[src/rtl/uart_pkg.sv]
// Shared types and constants for the buffered UART transmitter.
// Optional parity is enabled by defining UART_TX_PARITY_EN.
package uart_pkg;

    typedef enum logic [2:0] {
        IDLE,
        START,
        DATA,
        PARITY,
        STOP
    } uart_tx_state_t;

    localparam int   UART_BAUD_DIV_DEFAULT = 2604;
    localparam logic UART_IDLE_LVL         = 1'b1;

endpackage

[src/rtl/uart_tx_fifo.sv]
// Small power-of-two FIFO feeding the UART transmitter.
// Count and full flag are registered; a write while full is dropped.
module uart_tx_fifo
    import uart_pkg::*;
#(
    parameter int DATA_W     = 8,
    parameter int FIFO_DEPTH = 4
) (
    input  logic              clk,
    input  logic              rst_n,
    input  logic              wr_en,
    input  logic [DATA_W-1:0] wr_data,
    input  logic              rd_en,
    output logic [DATA_W-1:0] rd_data,
    output logic              full,
    output logic              empty
);

    localparam int PTR_W = $clog2(FIFO_DEPTH);
    localparam int CNT_W = PTR_W + 1;

    logic [DATA_W-1:0] mem_q [FIFO_DEPTH];
    logic [PTR_W-1:0]  wr_ptr_q;
    logic [PTR_W-1:0]  rd_ptr_q;
    logic [CNT_W-1:0]  cnt_q;
    logic [CNT_W-1:0]  cnt_d;
    logic              full_q;
    logic              push;

    // Acceptance uses the pre-edge full flag, even on a pop cycle.
    assign push  = wr_en && !full_q;
    assign cnt_d = cnt_q + CNT_W'(push) - CNT_W'(rd_en);

    always_ff @(posedge clk or negedge rst_n) begin
        if (!rst_n) begin
            wr_ptr_q <= '0;
            rd_ptr_q <= '0;
            cnt_q    <= '0;
            full_q   <= 1'b0;
        end else begin
            if (push)  wr_ptr_q <= wr_ptr_q + 1'b1;
            if (rd_en) rd_ptr_q <= rd_ptr_q + 1'b1;
            cnt_q  <= cnt_d;
            full_q <= (cnt_d == CNT_W'(FIFO_DEPTH));
        end
    end

    always_ff @(posedge clk) begin
        if (push) mem_q[wr_ptr_q] <= wr_data;
    end

    assign rd_data = mem_q[rd_ptr_q];
    assign full    = full_q;
    assign empty   = (cnt_q == '0);

endmodule

[src/rtl/uart_tx_buf.sv]
// Buffered UART transmitter: FIFO, frame FSM, baud/bit counters.
// Parity bit is inserted only when UART_TX_PARITY_EN is defined.
module uart_tx_buf
    import uart_pkg::*;
#(
    parameter int DATA_W     = 8,
    parameter int BAUD_DIV   = UART_BAUD_DIV_DEFAULT,
    parameter int STOP_BITS  = 1,
    parameter int FIFO_DEPTH = 4,
    parameter bit PARITY_ODD = 1'b0
) (
    input  logic              clk,
    input  logic              rst_n,
    input  logic              wr_en,
    input  logic [DATA_W-1:0] wr_data,
    output logic              full,
    output logic              TX,
    output logic              tx_busy,
    output logic              tx_done,
    output logic              ovf
);

    localparam int BAUD_W = $clog2(BAUD_DIV);
    localparam int BIT_W  = $clog2(DATA_W);

    localparam logic [BAUD_W-1:0] BAUD_LAST = BAUD_W'(BAUD_DIV - 1);
    localparam logic [BIT_W-1:0]  DATA_LAST = BIT_W'(DATA_W - 1);
    localparam logic [BIT_W-1:0]  STOP_LAST = BIT_W'(STOP_BITS - 1);

    uart_tx_state_t    state_q;
    logic [BAUD_W-1:0] baud_q;
    logic [BIT_W-1:0]  bit_q;
    logic [DATA_W-1:0] shift_q;
    logic              tx_q;
    logic              done_q;
    logic              ovf_q;
    logic [DATA_W-1:0] rd_data;
    logic              empty;
    logic              bit_end;
    logic              pop;

`ifdef UART_TX_PARITY_EN
    logic              par_q;
`else
    logic              unused_parity_odd;
    assign unused_parity_odd = PARITY_ODD;
`endif

    uart_tx_fifo #(
        .DATA_W     (DATA_W),
        .FIFO_DEPTH (FIFO_DEPTH)
    ) u_fifo (
        .clk     (clk),
        .rst_n   (rst_n),
        .wr_en   (wr_en),
        .wr_data (wr_data),
        .rd_en   (pop),
        .rd_data (rd_data),
        .full    (full),
        .empty   (empty)
    );

    assign bit_end = (state_q != IDLE) && (baud_q == BAUD_LAST);
    // Pop from IDLE or at the very end of the last stop bit (no idle gap).
    assign pop = !empty && ((state_q == IDLE) ||
                 (state_q == STOP && bit_end && bit_q == STOP_LAST));

    always_ff @(posedge clk or negedge rst_n) begin
        if (!rst_n) begin
            state_q <= IDLE;
            baud_q  <= '0;
            bit_q   <= '0;
            shift_q <= '0;
            tx_q    <= UART_IDLE_LVL;
            done_q  <= 1'b0;
            ovf_q   <= 1'b0;
`ifdef UART_TX_PARITY_EN
            par_q   <= 1'b0;
`endif
        end else begin
            done_q <= 1'b0;
            if (wr_en && full) ovf_q <= 1'b1;
            baud_q <= (state_q == IDLE || bit_end) ? '0 : baud_q + 1'b1;
            unique case (state_q)
                IDLE: begin
                    tx_q <= UART_IDLE_LVL;
                end
                START: begin
                    tx_q <= 1'b0;
                    if (bit_end) begin
                        state_q <= DATA;
                        bit_q   <= '0;
                    end
                end
                DATA: begin
                    tx_q <= shift_q[0];
                    if (bit_end) begin
                        shift_q <= shift_q >> 1;
                        if (bit_q == DATA_LAST) begin
                            bit_q <= '0;
`ifdef UART_TX_PARITY_EN
                            state_q <= PARITY;
`else
                            state_q <= STOP;
`endif
                        end else begin
                            bit_q <= bit_q + 1'b1;
                        end
                    end
                end
`ifdef UART_TX_PARITY_EN
                PARITY: begin
                    tx_q <= par_q;
                    if (bit_end) begin
                        state_q <= STOP;
                        bit_q   <= '0;
                    end
                end
`endif
                STOP: begin
                    tx_q <= UART_IDLE_LVL;
                    if (bit_end) begin
                        if (bit_q == STOP_LAST) begin
                            done_q  <= 1'b1;
                            bit_q   <= '0;
                            state_q <= IDLE;
                        end else begin
                            bit_q <= bit_q + 1'b1;
                        end
                    end
                end
                default: begin
                    tx_q    <= UART_IDLE_LVL;
                    state_q <= IDLE;
                end
            endcase
            if (pop) begin
                shift_q <= rd_data;
                bit_q   <= '0;
                state_q <= START;
`ifdef UART_TX_PARITY_EN
                par_q   <= (^rd_data) ^ PARITY_ODD;
`endif
            end
        end
    end

    assign TX      = tx_q;
    assign tx_busy = (state_q != IDLE);
    assign tx_done = done_q;
    assign ovf     = ovf_q;

endmodule
[config.mk]
export PLATFORM = ihp-sg13g2
export DESIGN_NAME = uart_tx_buf
export DESIGN_NICKNAME = d
export VERILOG_FILES = /design/src/rtl/uart_pkg.sv /design/src/rtl/uart_tx_fifo.sv /design/src/rtl/uart_tx_buf.sv
export SDC_FILE = /design/constraint.sdc
export NUM_CORES = 1
export LEC_CHECK = 0
export ABC_CLOCK_PERIOD_IN_PS = 2200
export BUFFER_PORTS_ARGS = -buffer_cell sg13g2_buf_2
export CELL_PAD_IN_SITES_DETAIL_PLACEMENT = 1
export CELL_PAD_IN_SITES_GLOBAL_PLACEMENT = 1
export CORE_MARGIN = 35
export CORE_UTILIZATION = 35
export DETAILED_ROUTE_END_ITERATION = 10
export HOLD_SLACK_MARGIN = 0.08
export PLACE_DENSITY_LB_ADDON = 0.08
export SLEW_MARGIN = 20
export SYNTH_ARGS = -nofsm -noshare
export SYNTH_HDL_FRONTEND = slang
export SYNTH_SLANG_ARGS = --single-unit
[constraint.sdc]
create_clock -name clk -period 2.2 [get_ports clk]
set_clock_uncertainty 0.15 [all_clocks]
set_input_delay 0.55 -clock clk [delete_from_list [all_inputs] [get_ports clk]]
set_output_delay 0.55 -clock clk [all_outputs]
set_load 0.01 [all_outputs]
# [After elaboration in Yosys (flattened, before gate mapping)]
# Memory sizes are Yosys's and may differ from the RTL's.
# Index checks and enable logic that the tools add are counted.
[totals] regBits=37 latch_bits=0 ram_bits=32 romBits=0 inputBits=11 output_inout_bits=5 wordCells=74 n_memories=1
[mem_list] name="u_fifo.mem_q" depth=4 width=8 read_ports=1 rd_ports_with_merged_regs=0 wr=1 line_no="uart_tx_fifo.sv:22" text="logic [DATA_W-1:0] mem_q [FIFO_DEPTH];"
[classes] add_sub_neg=6 n_mul=0 div=0 order_cmp=0 eq_ne=12 n_shift=0 mux=24 bitwise=0 reduce_logical=20
[ops] op="$mux W3" n=12
[ops] op="$mux W8" n=3
[ops] op="$add A12 B1 Y12 const B" n=1
[ops] op="$eq A12 B12 Y1 const B" n=1
[ops] op="$mux W12" n=1
[ops] op="$ne A3 B2 Y1 const B" n=4
[ops] op="$pmux W3 S4" n=1
[ops] op="$eq A3 B3 Y1 const B" n=3
[ops] op="$logic_not A3 Y1" n=3
[ops] op="$pmux W3 S3" n=1
[ops] op="$logic_and A1 B1 Y1" n=6
[ops] op="$reduce_and A6 Y1" n=1
[ops] op="$mux W1" n=5
[ops] op="$add A2 B1 Y2 const B" n=2
[ops] op="$reduce_and A4 Y1" n=1
[ops] op="$reduce_bool A2 Y1" n=2
[ops] op="$reduce_bool A4 Y1" n=1
[ops] op="$add A3 B1 Y3" n=1
[ops] op="$add A3 B1 Y3 const B" n=1
[ops] op="$eq A3 B1 Y1 const B" n=1
[ops] op="$eq A3 B2 Y1 const B" n=1
[ops] op="$ne A3 B1 Y1 const B" n=1
[ops] op="$reduce_bool A3 Y1" n=1
[ops] op="$sub A3 B1 Y3" n=1
[ops] op="other kinds (5)" n=7

# [Longest topological paths before layout]
# Gate-level depths: netlist (run 1).
[logic_depth] depth_word=8 ltp_mapped=8 mapped_depth_nobuf=6

# [Cells and area by module]
# A second synthesis (run 1) with hierarchy kept.
[hier_totals] cells_unflattened=274 hier_area_um2=6058.2
[modules_own_cells] module="uart_tx_fifo" n_inst=1 cells_per_inst=118 area_each_um2=3271.4 seq_area_each_um2=1959.6
[modules_own_cells] module="uart_tx_buf" n_inst=1 cells_per_inst=156 area_each_um2=2786.8 seq_area_each_um2=1420.7

# [Worst setup path after synthesis (run 1)]
# No wires, ideal clock.
[synth_path] kind="input-to-reg" start="input wr_en" end="memory u_fifo.mem_q[3][0]" setup_ns=0.122 arrival_time_ns=1.262 required_time_ns=1.928 setup_slack_ns=0.667 stages=4 n_path_buf=0 path_cell_list="nor2b_1 > nand2_1 > nor2_2 > mux2_1"
[synth_between] elab_chain_cells=3
[synth_rtl] element="start: declaration" line_no="uart_tx_buf.sv:14" text="input logic wr_en,"
[synth_rtl] element="$logic_and A1 B1 Y1" line_no="uart_tx_fifo.sv:31" text="assign push = wr_en && !full_q;"
[synth_rtl] element="$mux W1" line_no="uart_tx_fifo.sv:49" text="if (push) mem_q[wr_ptr_q] <= wr_data;"
[synth_rtl] element="$mux W1 (not written as such)" line_no="uart_tx_fifo.sv:49"
[synth_rtl] element="end: declaration" line_no="uart_tx_fifo.sv:22"
# No other way between the ends.

# [Worst setup path in the final report (run 1)]
[layout_path] start="register state_q[1]" end="output tx_busy"
[layout_between] elab_chain_cells=1
[layout_rtl] element="start: declaration" line_no="uart_tx_buf.sv:30" text="uart_tx_state_t state_q;"
[layout_rtl] element="start signal: assignment" line_no="uart_tx_buf.sv:70" text="state_q <= IDLE;"
[layout_rtl] element="start signal: assignment" line_no="uart_tx_buf.sv:91" text="state_q <= DATA;"
[layout_rtl] element="start signal: assignment" line_no="uart_tx_buf.sv:104" text="state_q <= STOP;"
[layout_rtl] element="$reduce_bool A3 Y1" line_no="uart_tx_buf.sv:149" text="assign tx_busy = (state_q != IDLE);"
[layout_rtl] element="end: declaration" line_no="uart_tx_buf.sv:18" text="output logic tx_busy,"
# No other way between the ends.

==> results of run 1 <==
==> cells in the mapped netlist (all sizes together) <==
master   n  area (um2)
dfrbpq  69        3380
mux2    45       816.5
nor2    29       217.7
nand2   20       145.2
o21ai   16       145.2
inv     15       81.65
nand3   13       117.9
buf     12       97.98
a21oi   10       90.72
xnor2   10       145.2
nor3     9       96.16
mux4     8       304.8
xor2     6       87.09
nand4    5       54.43
nor2b    5       45.36
nor4     4       54.43
a22oi    3       32.55
and2     3       27.22
nand3b   3       38.10
a21o     2       25.40
a221oi   2       29.03
and4     2       29.03
nand2b   2       18.14
or2      2       18.14
or3      1       12.70
or4      1       14.52
tiehi    1       7.258
==> per-layer routing <==
layer   GRT usage [%]  part of all wire [%]  vias to the layer above
Metal1              -                     -                     1236
Metal2          9.047                    54                     1065
Metal3          5.891                    45                       14
Metal4              0                  0.55                        0
Metal5              0                     0                        -
==> state kept, by name, summed over array words and instances (netlist names), 2 cells and up <==
name	cells
baud_q	12
bit_q	3
shift_q	8
state_q	3
u_fifo.cnt_q	3
u_fifo.mem_q	32
u_fifo.rd_ptr_q	2
u_fifo.wr_ptr_q	2
==> power by group through the flow <==
stage | registers [mW] | logic (mW) | clock network, mW
3_5_place_dp | 2.64 | 1.00 | 0
4_1_cts | 2.63 | 1.01 | 0.967
2_1_floorplan | 2.53 | 0.831 | 0
5_1_grt | 2.67 | 1.10 | 1.03
3_3_place_gp | 2.64 | 0.995 | 0
6_report | 2.61 | 0.983 | 0.935
==> cell usage in the layout, fill, tap and decap left out, types with 5 or more instances in the layout <==
cell      synthesis  routed
buf_2             2      16
o21ai_1          16      16
nor3_1            7       7
xor2_1            6       6
nand4_1           5       5
nand2_1          20      20
a21oi_1          10      10
tiehi             1      32
inv_1            15      26
nand3_1          13      13
xnor2_1          10      10
buf_8             0      16
mux2_1           45      45
mux4_1            8       8
nor2_1           27      27
buf_1             9      19
dfrbpq_1         69      69
nor2b_1           5       5
==> logic make-up after synthesis <==
family | share of synthesized area (%)
muxes | 18.28
other | 0.1183
AOI/OAI and AO/OA | 5.265
xor gates and xnor gates | 3.787
DFF | 55.12
and+or+nand+nor | 14.50
buffers and inverters | 2.929
==> layout make-up <==
| type | instances | area, um2 | area share [%] |
|---|---|---|---|
| clock buffer | 17 | 391.9 | 5.603 |
| multi-input combinational | 201 | 2566 | 36.68 |
| sequential | 69 | 3380 | 48.33 |
| timing repair buffer | 35 | 283.0 | 4.047 |
| inverter | 15 | 81.65 | 1.167 |
| clock inverter | 11 | 59.88 | 0.8560 |
| tie | 32 | 232.2 | 3.320 |
==> how the worst max path moves through the flow <==
stage | startpoint | endpoint | slack (ps) | cells after the start
after floorplan | wr_en | u_fifo.mem_q[3][0] | 670 | 4
after global placement | wr_en | u_fifo.mem_q[1][0] | 400 | 5
after detailed placement | wr_en | u_fifo.mem_q[1][4] | 350 | 5
after CTS | state_q[1] | tx_busy | 320 | 4
after global routing | state_q[1] | tx_busy | 220 | 4
final | state_q[1] | tx_busy | 370 | 4
==> critical path, stage by stage, from the launching register on <==
cell      delay [ps]
dfrbpq_1         240
or2_1            200
nor2_1           180
inv_1             80
buf_2            100
==> impl_metrics.env, run 1 <==
export IMPL_switching_share_pct=21.98
export IMPL_finalWorstPathRequiredPeriod_ps=1832
export IMPL_cts_sinks=69
export IMPL_placed_area_um2=6543
export IMPL_clk_insertion_delay_late_ps=340
export IMPL_drv_fanout=1
export IMPL_worst_pin_slew_ps=414.8
export IMPL_firstDrtPassIters=4
export IMPL_pwr_share_clk_pct=20.6
export IMPL_syn_inst=298
export IMPL_fill_cells=1118
export IMPL_vias_per_cell=6.092
export IMPL_drcViolationCount=0
export IMPL_clockBufferDepth=2
export IMPL_r2r_cells=6
export IMPL_setup_violations=0
export IMPL_crit_type="reg2out"
export IMPL_portBuffers=15
export IMPL_grt_ovfl_total=0
export IMPL_arrival_ps=1130
export IMPL_combPwrFrac_pct=21.7
export IMPL_syn2layout_area_growth_pct=14.05
export IMPL_endpoint_kind="output port"
export IMPL_ys_ff_latch=69
export IMPL_nWellTaps=0
export IMPL_timing_rr_start="bit_q[0]"
export IMPL_cap_violations=0
export IMPL_static_leakage_power_nw=630.7
export IMPL_stdcell_area_um2=6995
export IMPL_grt_pass1_wl_um=17270
export IMPL_wl_metal3_um=4674
export IMPL_dp_cells=352
export IMPL_reg2reg_setup_slack_ps=420
export IMPL_cts_resized=0
export IMPL_path_clk_slew_ps=30
export IMPL_avgSynthCellArea_um2=20.58
export IMPL_die_width_um=202.4
export IMPL_powerDensity_nw_per_um2=648.1
export IMPL_pwr_share_seq_pct=57.7
export IMPL_hold_class="reg2reg"
export IMPL_switchingPower_mw=0.9962
export IMPL_tritoncts="built"
export IMPL_drt_metal2_wl_um=5623
export IMPL_hp_start="ovf"
export IMPL_yosysWarnings=1
export IMPL_holdPathEnd="ovf"
export IMPL_drtIter0Drc=84
export IMPL_die_y_um=202.4
export IMPL_finalNonFillerCells=380
export IMPL_initial_core_util_pct=36.15
export IMPL_gp_congestion=0.4740
export IMPL_max_slew_margin_rel_pct=83.46
export IMPL_via_count=2315
export IMPL_status="finished, violations left"
export IMPL_grt_pass1_vias=2596
export IMPL_hpwl_um=7505
export IMPL_cp_required_ps=1500
export IMPL_core_area_um2=16960
export IMPL_postCtsSetupBuffers=0
export IMPL_holdBufCountCts=0
export IMPL_finalNetCount=382
export IMPL_h_tree_depth=4
export IMPL_numCtsBuffers=17
export IMPL_synth_seq_area_share_pct=55.12
export IMPL_finish_utilization_pct=41.23
export IMPL_post_route_period_util_pct=83.26
export IMPL_fin_ws_ps=368.3
export IMPL_rsz0062_at_grt="no"
export IMPL_final_layout_size_suffix_gt1_share_pct=10.00
export IMPL_clock_fmax_mhz=545.9
export IMPL_wl_per_cell_um=27.25
export IMPL_holdWs_ps=132.5
export IMPL_hold_depth=1
export IMPL_crit_fanout=8
export IMPL_antenna_cells=0
export IMPL_drv_slew=0
export IMPL_intPower_mw=3.536
export IMPL_grt_usage_pct=3.654
export IMPL_wl_metal4_um=57
export IMPL_routed_wl_um=10360
export IMPL_violations="fanout limit"
export IMPL_root_buffer="buf_4"
export IMPL_final_setup_tns_ps=0
export IMPL_ant_nets=0
export IMPL_r2r_end="shift_q[6]"
export IMPL_ios=16
export IMPL_placement_rows=34
export IMPL_netlist_area_um2=6133
export IMPL_post_place_ws_ps=345.2
export IMPL_p_total_mw=4.533
export IMPL_max_vdd_ir_drop_mv=4.263
export IMPL_antenna_found_initial=0
export IMPL_synthDistinctLibCells=32
export IMPL_dieArea_um2=40950
export IMPL_startpoint_type="flop"
export IMPL_grt_max_degree=17
export IMPL_hold_violations=0
Power figures use the tool's default switching activity.
==> run 2: changes to the inputs <==
--- a/config.mk
+++ b/config.mk
@@ -5,7 +5,7 @@
 export SDC_FILE = /design/constraint.sdc
 export NUM_CORES = 1
 export LEC_CHECK = 0
-export ABC_CLOCK_PERIOD_IN_PS = 2200
+export ABC_CLOCK_PERIOD_IN_PS = 1600
 export BUFFER_PORTS_ARGS = -buffer_cell sg13g2_buf_2
 export CELL_PAD_IN_SITES_DETAIL_PLACEMENT = 1
 export CELL_PAD_IN_SITES_GLOBAL_PLACEMENT = 1
==> constraint.sdc (replaced) <==
create_clock -name clk -period 1.6 [get_ports clk]
set_clock_uncertainty 0.15 [all_clocks]
set_input_delay 0.4 -clock clk [delete_from_list [all_inputs] [get_ports clk]]
set_output_delay 0.4 -clock clk [all_outputs]
set_load 0.01 [all_outputs]
==> run 2 against run 1 <==
  * The run still ends with fanout limit unresolved
  * Global-route usage down 0.056 points
  * Sequential share of layout area down 1.5 points
  * Combinational power up 46%
  * Critical path depth up 3
  * Via count up 2.9%
  * Register-to-register slack worse by 320 ps
  * Wire length up 1.4%
  * Setup slack worse by 270 ps
  * Highest routed layer unchanged
==> impl_metrics.env, run 2 (synthesis results as in run 1) <==
export IMPL_holdWs_ps=122.4
export IMPL_numCtsBuffers=17
export IMPL_violations="fanout limit"
export IMPL_routed_wl_um=10510
export IMPL_gp_congestion=0.4765
export IMPL_cts_sinks=69
export IMPL_clockBufferDepth=2
export IMPL_clock_fmax_mhz=665.2
export IMPL_crit_type="reg2reg"
export IMPL_hold_class="in2reg"
export IMPL_p_total_mw=6.286
export IMPL_initial_core_util_pct=36.15
export IMPL_status="finished, violations left"
export IMPL_tritoncts="built"
export IMPL_die_width_um=202.4
export IMPL_cap_violations=0
export IMPL_finalNetCount=405
export IMPL_finalWorstPathRequiredPeriod_ps=1503
export IMPL_final_seq_area_um2=3387
export IMPL_hpwl_um=7775
export IMPL_placement_rows=34
export IMPL_grt_pass1_wl_um=17150
export IMPL_via_count=2382
export IMPL_antenna_cells=0
export IMPL_max_slew_margin_rel_pct=86.56
export IMPL_drv_slew=0
export IMPL_max_vdd_ir_drop_mv=11.08
export IMPL_drv_fanout=1
export IMPL_crit_fanout=3
export IMPL_vias_per_cell=5.911
export IMPL_path_buf_inv=1
export IMPL_grt_usage_pct=3.599
export IMPL_root_buffer="buf_4"
export IMPL_fill_cells=1141
export IMPL_path_clk_slew_ps=30
export IMPL_antenna_found_initial=0
export IMPL_wl_metal4_um=60
export IMPL_drcViolationCount=0
export IMPL_grt_max_degree=17
export IMPL_hold_violations=0
export IMPL_die_y_um=202.4
export IMPL_holdBufCountCts=0
export IMPL_setup_violations=0
export IMPL_path_cells="or2_1 -> nor4_2 -> nand4_1 -> a221oi_1 -> buf_2 -> nand3_1 -> o21ai_1"
export IMPL_dieArea_um2=40950
export IMPL_drt_metal2_wl_um=5779
export IMPL_stdcell_area_um2=7227
export IMPL_h_tree_depth=4
export IMPL_wl_metal3_um=4666
export IMPL_post_place_ws_ps=65.09
export IMPL_top_register="u_fifo.mem_q"
export IMPL_largest_reg_flops=32
export IMPL_fin_ws_ps=96.71
export IMPL_placed_area_um2=6682
export IMPL_cp_required_ps=1650
export IMPL_multi_input_area_um2=2580
export IMPL_finish_utilization_pct=42.60
export IMPL_cp_slowest_stage_delay_ps=190
export IMPL_drtIter0Drc=84
export IMPL_final_layout_size_suffix_gt1_share_pct=13.65
export IMPL_ant_nets=0
export IMPL_nWellTaps=0
export IMPL_final_common_cell="dfrbpq_1"
export IMPL_slowest_stage="dfrbpq_2"
export IMPL_worst_pin_slew_ps=337.0
export IMPL_path_delay_family="simple AND/OR/NAND/NOR gates"
export IMPL_startpoint_type="flop"
export IMPL_firstDrtPassIters=4
export IMPL_endpoint_kind="flop"
export IMPL_static_leakage_power_nw=612.5
export IMPL_portBuffers=15
export IMPL_top_regs="u_fifo.mem_q: 32 flops, baud_q: 12 flops, shift_q: 8 flops"
export IMPL_ios=16
export IMPL_core_area_um2=16960
export IMPL_post_route_period_util_pct=93.96
export IMPL_wl_per_cell_um=26.07
export IMPL_clk_insertion_delay_late_ps=330
export IMPL_grt_ovfl_total=0
export IMPL_final_cell_mix="dfrbpq_1, mux2_1, buf_1"
export IMPL_grt_pass1_vias=2621
export IMPL_arrival_ps=1550
export IMPL_highest_layer="Metal4"
export IMPL_powerDensity_nw_per_um2=869.8
export IMPL_syn2layout_area_growth_pct=17.84
==> run 2: changes by cell type in the layout (fill, tap and decap cells not counted), sizes merged <==
cell and change:
buf +23
==> run 2: power by group <==
group / internal [mW] / switching, mW
Combinational: 0.854 / 0.581
Sequential: 3.28 / 0.291
Clock: 0.773 / 0.501
==> run 2: final timing paths <==
path                       startpoint  cells after the start          to  slack, ps
max                         baud_q[7]                      7    bit_q[1]        100
max reg2reg                 baud_q[7]                      7    bit_q[1]        100
min reg2reg                       ovf                      1         ovf        140
max in group asynchronous       rst_n                      2  state_q[0]        820
min                             wr_en                      2         ovf        120
min in group asynchronous       rst_n                      1  shift_q[1]        170
==> run 2: stage by stage <==
| stage | instances | setup TNS (ps) |
|---|---|---|
| CTS | 396 | 0 |
| detailed placement | 368 | 0 |
| global placement | 368 | 0 |
| global route | 403 | -1.060 |
| floorplan | 329 | 0 |
| finish | 403 | 0 |
==> run 2: routing by layer <==
metal	GRT usage (%)	vias to the layer above
Metal1	-	1275
Metal3	5.998	18
Metal5	0	-
Metal2	8.660	1089
Metal4	0	0
==> run 2: area by class of cell <==
type	count	area share, %
clock buffer	17	5.423
timing repair buffer	58	6.804
inverter	15	1.155
sequential	69	46.87
multi-input combinational	201	35.70
clock inverter	11	0.8285
tie	32	3.214
==> run 2: what timing repair did <==
item | CTS | global route
setup endpoints to repair | 1 | 19
pin swaps | 0 | 6
setup buffers | 0 | 7
endpoints found under the hold margin | 0 | 0
resized for setup | 3 | 8
cloned | 0 | 0
==> run 3: changes to the inputs <==
--- a/config.mk
+++ b/config.mk
@@ -10,7 +10,7 @@
 export CELL_PAD_IN_SITES_DETAIL_PLACEMENT = 1
 export CELL_PAD_IN_SITES_GLOBAL_PLACEMENT = 1
 export CORE_MARGIN = 35
-export CORE_UTILIZATION = 35
+export CORE_UTILIZATION = 46
 export DETAILED_ROUTE_END_ITERATION = 10
 export HOLD_SLACK_MARGIN = 0.08
 export PLACE_DENSITY_LB_ADDON = 0.08
==> run 3 against run 2 <==
  * Combinational power barely moved
  * Total power fell by 0.46%
  * The flow still finishes with violations (fanout limit)
  * Wire length fell by 3.2%
  * Sequential share of layout area rose by 0.52 points
  * Cell count fell by 1.5%
  * Clock power barely moved
  * Clock-buffer cell count did not move
  * Fmax fell by 1.0%
  * Sequential power barely moved
  * Critical endpoint is now tx_busy
  * Die area fell by 16%
==> impl_metrics.env, run 3 (synthesis results as in run 1) <==
export IMPL_status="finished, violations left"
export IMPL_violations="fanout limit"
export IMPL_holdWs_ps=114.9
export IMPL_hpwl_um=7484
export IMPL_root_buffer="buf_4"
export IMPL_numCtsBuffers=17
export IMPL_cap_violations=0
export IMPL_cpMostUsedCell="buf_2"
export IMPL_wl_per_cell_um=25.61
export IMPL_hold_depth=2
export IMPL_syn2layout_area_growth_pct=16.42
export IMPL_wl_metal4_um=112
export IMPL_final_layout_size_suffix_gt1_share_pct=12.34
export IMPL_hold_class="in2reg"
export IMPL_path_cells="or2_2 -> nor2_2 -> buf_2 -> inv_1 -> buf_2"
export IMPL_core_area_um2=12630
export IMPL_cts_sinks=69
export IMPL_tritoncts="built"
export IMPL_placed_area_um2=6653
export IMPL_switchingPower_mw=1.368
export IMPL_die_y_um=185.5
export IMPL_path_buf_inv=3
export IMPL_post_place_ws_ps=95.65
export IMPL_drtIter0Drc=75
export IMPL_reg2reg_setup_slack_ps=130
export IMPL_endpoint_kind="output port"
export IMPL_clk_insertion_delay_late_ps=330
export IMPL_worst_pin_slew_ps=314.1
export IMPL_finalNonFillerCells=397
export IMPL_wl_metal3_um=4397
export IMPL_cp_num_cells=5
export IMPL_final_common_cell="dfrbpq_1"
export IMPL_grt_ovfl_total=0
export IMPL_pwr_share_seq_pct=56.9
export IMPL_path_clk_slew_ps=30
export IMPL_grt_pass1_wl_um=16550
export IMPL_crit_fanout=4
export IMPL_startpoint_type="flop"
export IMPL_cp_required_ps=1050
export IMPL_placement_rows=29
export IMPL_switching_share_pct=21.86
export IMPL_pwr_share_clk_pct=20.2
export IMPL_drcViolationCount=0
export IMPL_ant_nets=0
export IMPL_gp_congestion=0.4776
export IMPL_die_width_um=185.5
export IMPL_grt_max_degree=17
export IMPL_path_delay_family="buffers and inverters"
export IMPL_finalNetCount=399
export IMPL_top_register="u_fifo.mem_q"
export IMPL_vias_per_cell=6.008
export IMPL_rsz0062_at_grt="yes"
export IMPL_intPower_mw=4.889
export IMPL_dp_cells=366
export IMPL_hold_violations=0
export IMPL_antenna_cells=0
export IMPL_portBuffers=15
export IMPL_grt_pass1_vias=2635
export IMPL_setup_violations=0
export IMPL_initial_core_util_pct=48.56
export IMPL_final_cell_mix="dfrbpq_1, mux2_1, tiehi"
export IMPL_fin_ws_ps=81.50
export IMPL_critPathLaunch="state_q[0]"
export IMPL_drt_metal2_wl_um=5657
export IMPL_dieArea_um2=34400
export IMPL_powerDensity_nw_per_um2=876.4
export IMPL_crit_type="reg2out"
export IMPL_cp_slowest_stage_delay_ps=190
export IMPL_grt_usage_pct=4.176
export IMPL_slowest_stage="dfrbpq_2"
export IMPL_stdcell_area_um2=7140
export IMPL_routed_wl_um=10170
export IMPL_finalWorstPathRequiredPeriod_ps=1519
export IMPL_static_leakage_power_nw=347.5
export IMPL_antenna_found_initial=0
export IMPL_timing_rr_start="baud_q[1]"
export IMPL_h_tree_depth=4
export IMPL_clockBufferDepth=2
export IMPL_combPwrFrac_pct=22.9
export IMPL_max_slew_margin_rel_pct=87.47
export IMPL_via_count=2385
export IMPL_largest_reg_flops=32
export IMPL_drv_slew=0
export IMPL_nWellTaps=0
export IMPL_firstDrtPassIters=4
export IMPL_drv_fanout=1
export IMPL_ios=16
export IMPL_r2r_cells=7
export IMPL_top_regs="u_fifo.mem_q: 32 flops, baud_q: 12 flops, shift_q: 8 flops"
export IMPL_clock_fmax_mhz=658.5
export IMPL_fill_cells=792
export IMPL_post_route_period_util_pct=94.91
export IMPL_max_vdd_ir_drop_mv=6.290
export IMPL_arrival_ps=970
export IMPL_r2r_end="state_q[2]"
export IMPL_cp_endpoint="tx_busy"
## run 3: cell count changes in the layout (fill, tap and decap cells not counted), moves of 2 or more
cell	delta
buf_1	-4
buf_4	-2
dfrbpq_1	+2
dfrbpq_2	-2
## run 3: layout make-up
cell class,count,area [um2],area share (%)
multi-input combinational,201,2571,36.01
timing repair buffer,52,419.1,5.870
inverter,15,81.65,1.144
clock buffer,17,391.9,5.489
sequential,69,3384,47.40
tie,32,232.2,3.253
clock inverter,11,59.88,0.8386
## run 3: timing repair
item / in CTS / in global routing
hold endpoints to repair: 0 / 0
pin swaps: 1 / 1
gates resized for setup: 4 / 1
hold buffers: 0 / 0
endpoints found under the setup margin: 1 / 2
setup buffers: 1 / 2
## run 3: routing by layer
layer | vias to the layer above | track usage [%] | share of wire, %
Metal4 | 0 | 0 | 1.1
Metal1 | 1267 | - | -
Metal2 | 1092 | 10.55 | 56
Metal5 | - | 0 | 0
Metal3 | 26 | 6.565 | 43
## run 3: how the worst min path moves through the flow
stage / start / to / slack, ps
after floorplan: shift_q[3] / shift_q[3] / 110
after global placement: u_fifo.rd_ptr_q[1] / u_fifo.rd_ptr_q[1] / 120
after detailed placement: state_q[2] / state_q[1] / 120
after CTS: wr_en / ovf / 100
after global routing: wr_en / ovf / 80
final: wr_en / ovf / 110
## run 3: through the flow
stage | setup TNS [ps] | power [mW] | utilization (%)
after global placement | 0 | 4.970 | 52.69
after global routing | -17.25 | 6.569 | 56.54
after floorplan | 0 | 4.624 | -
after detailed placement | 0 | 5.012 | 52.69
after CTS | 0 | 6.319 | 56.39
final | 0 | 6.257 | 56.54
## run 3: power groups by stage
stage | sequential (mW) | clock, mW | combinational, mW
floorplan | 3.48 | 0 | 1.14
global placement | 3.57 | 0 | 1.40
detailed placement | 3.58 | 0 | 1.43
CTS | 3.57 | 1.30 | 1.46
global route | 3.62 | 1.37 | 1.58
finish | 3.56 | 1.26 | 1.43
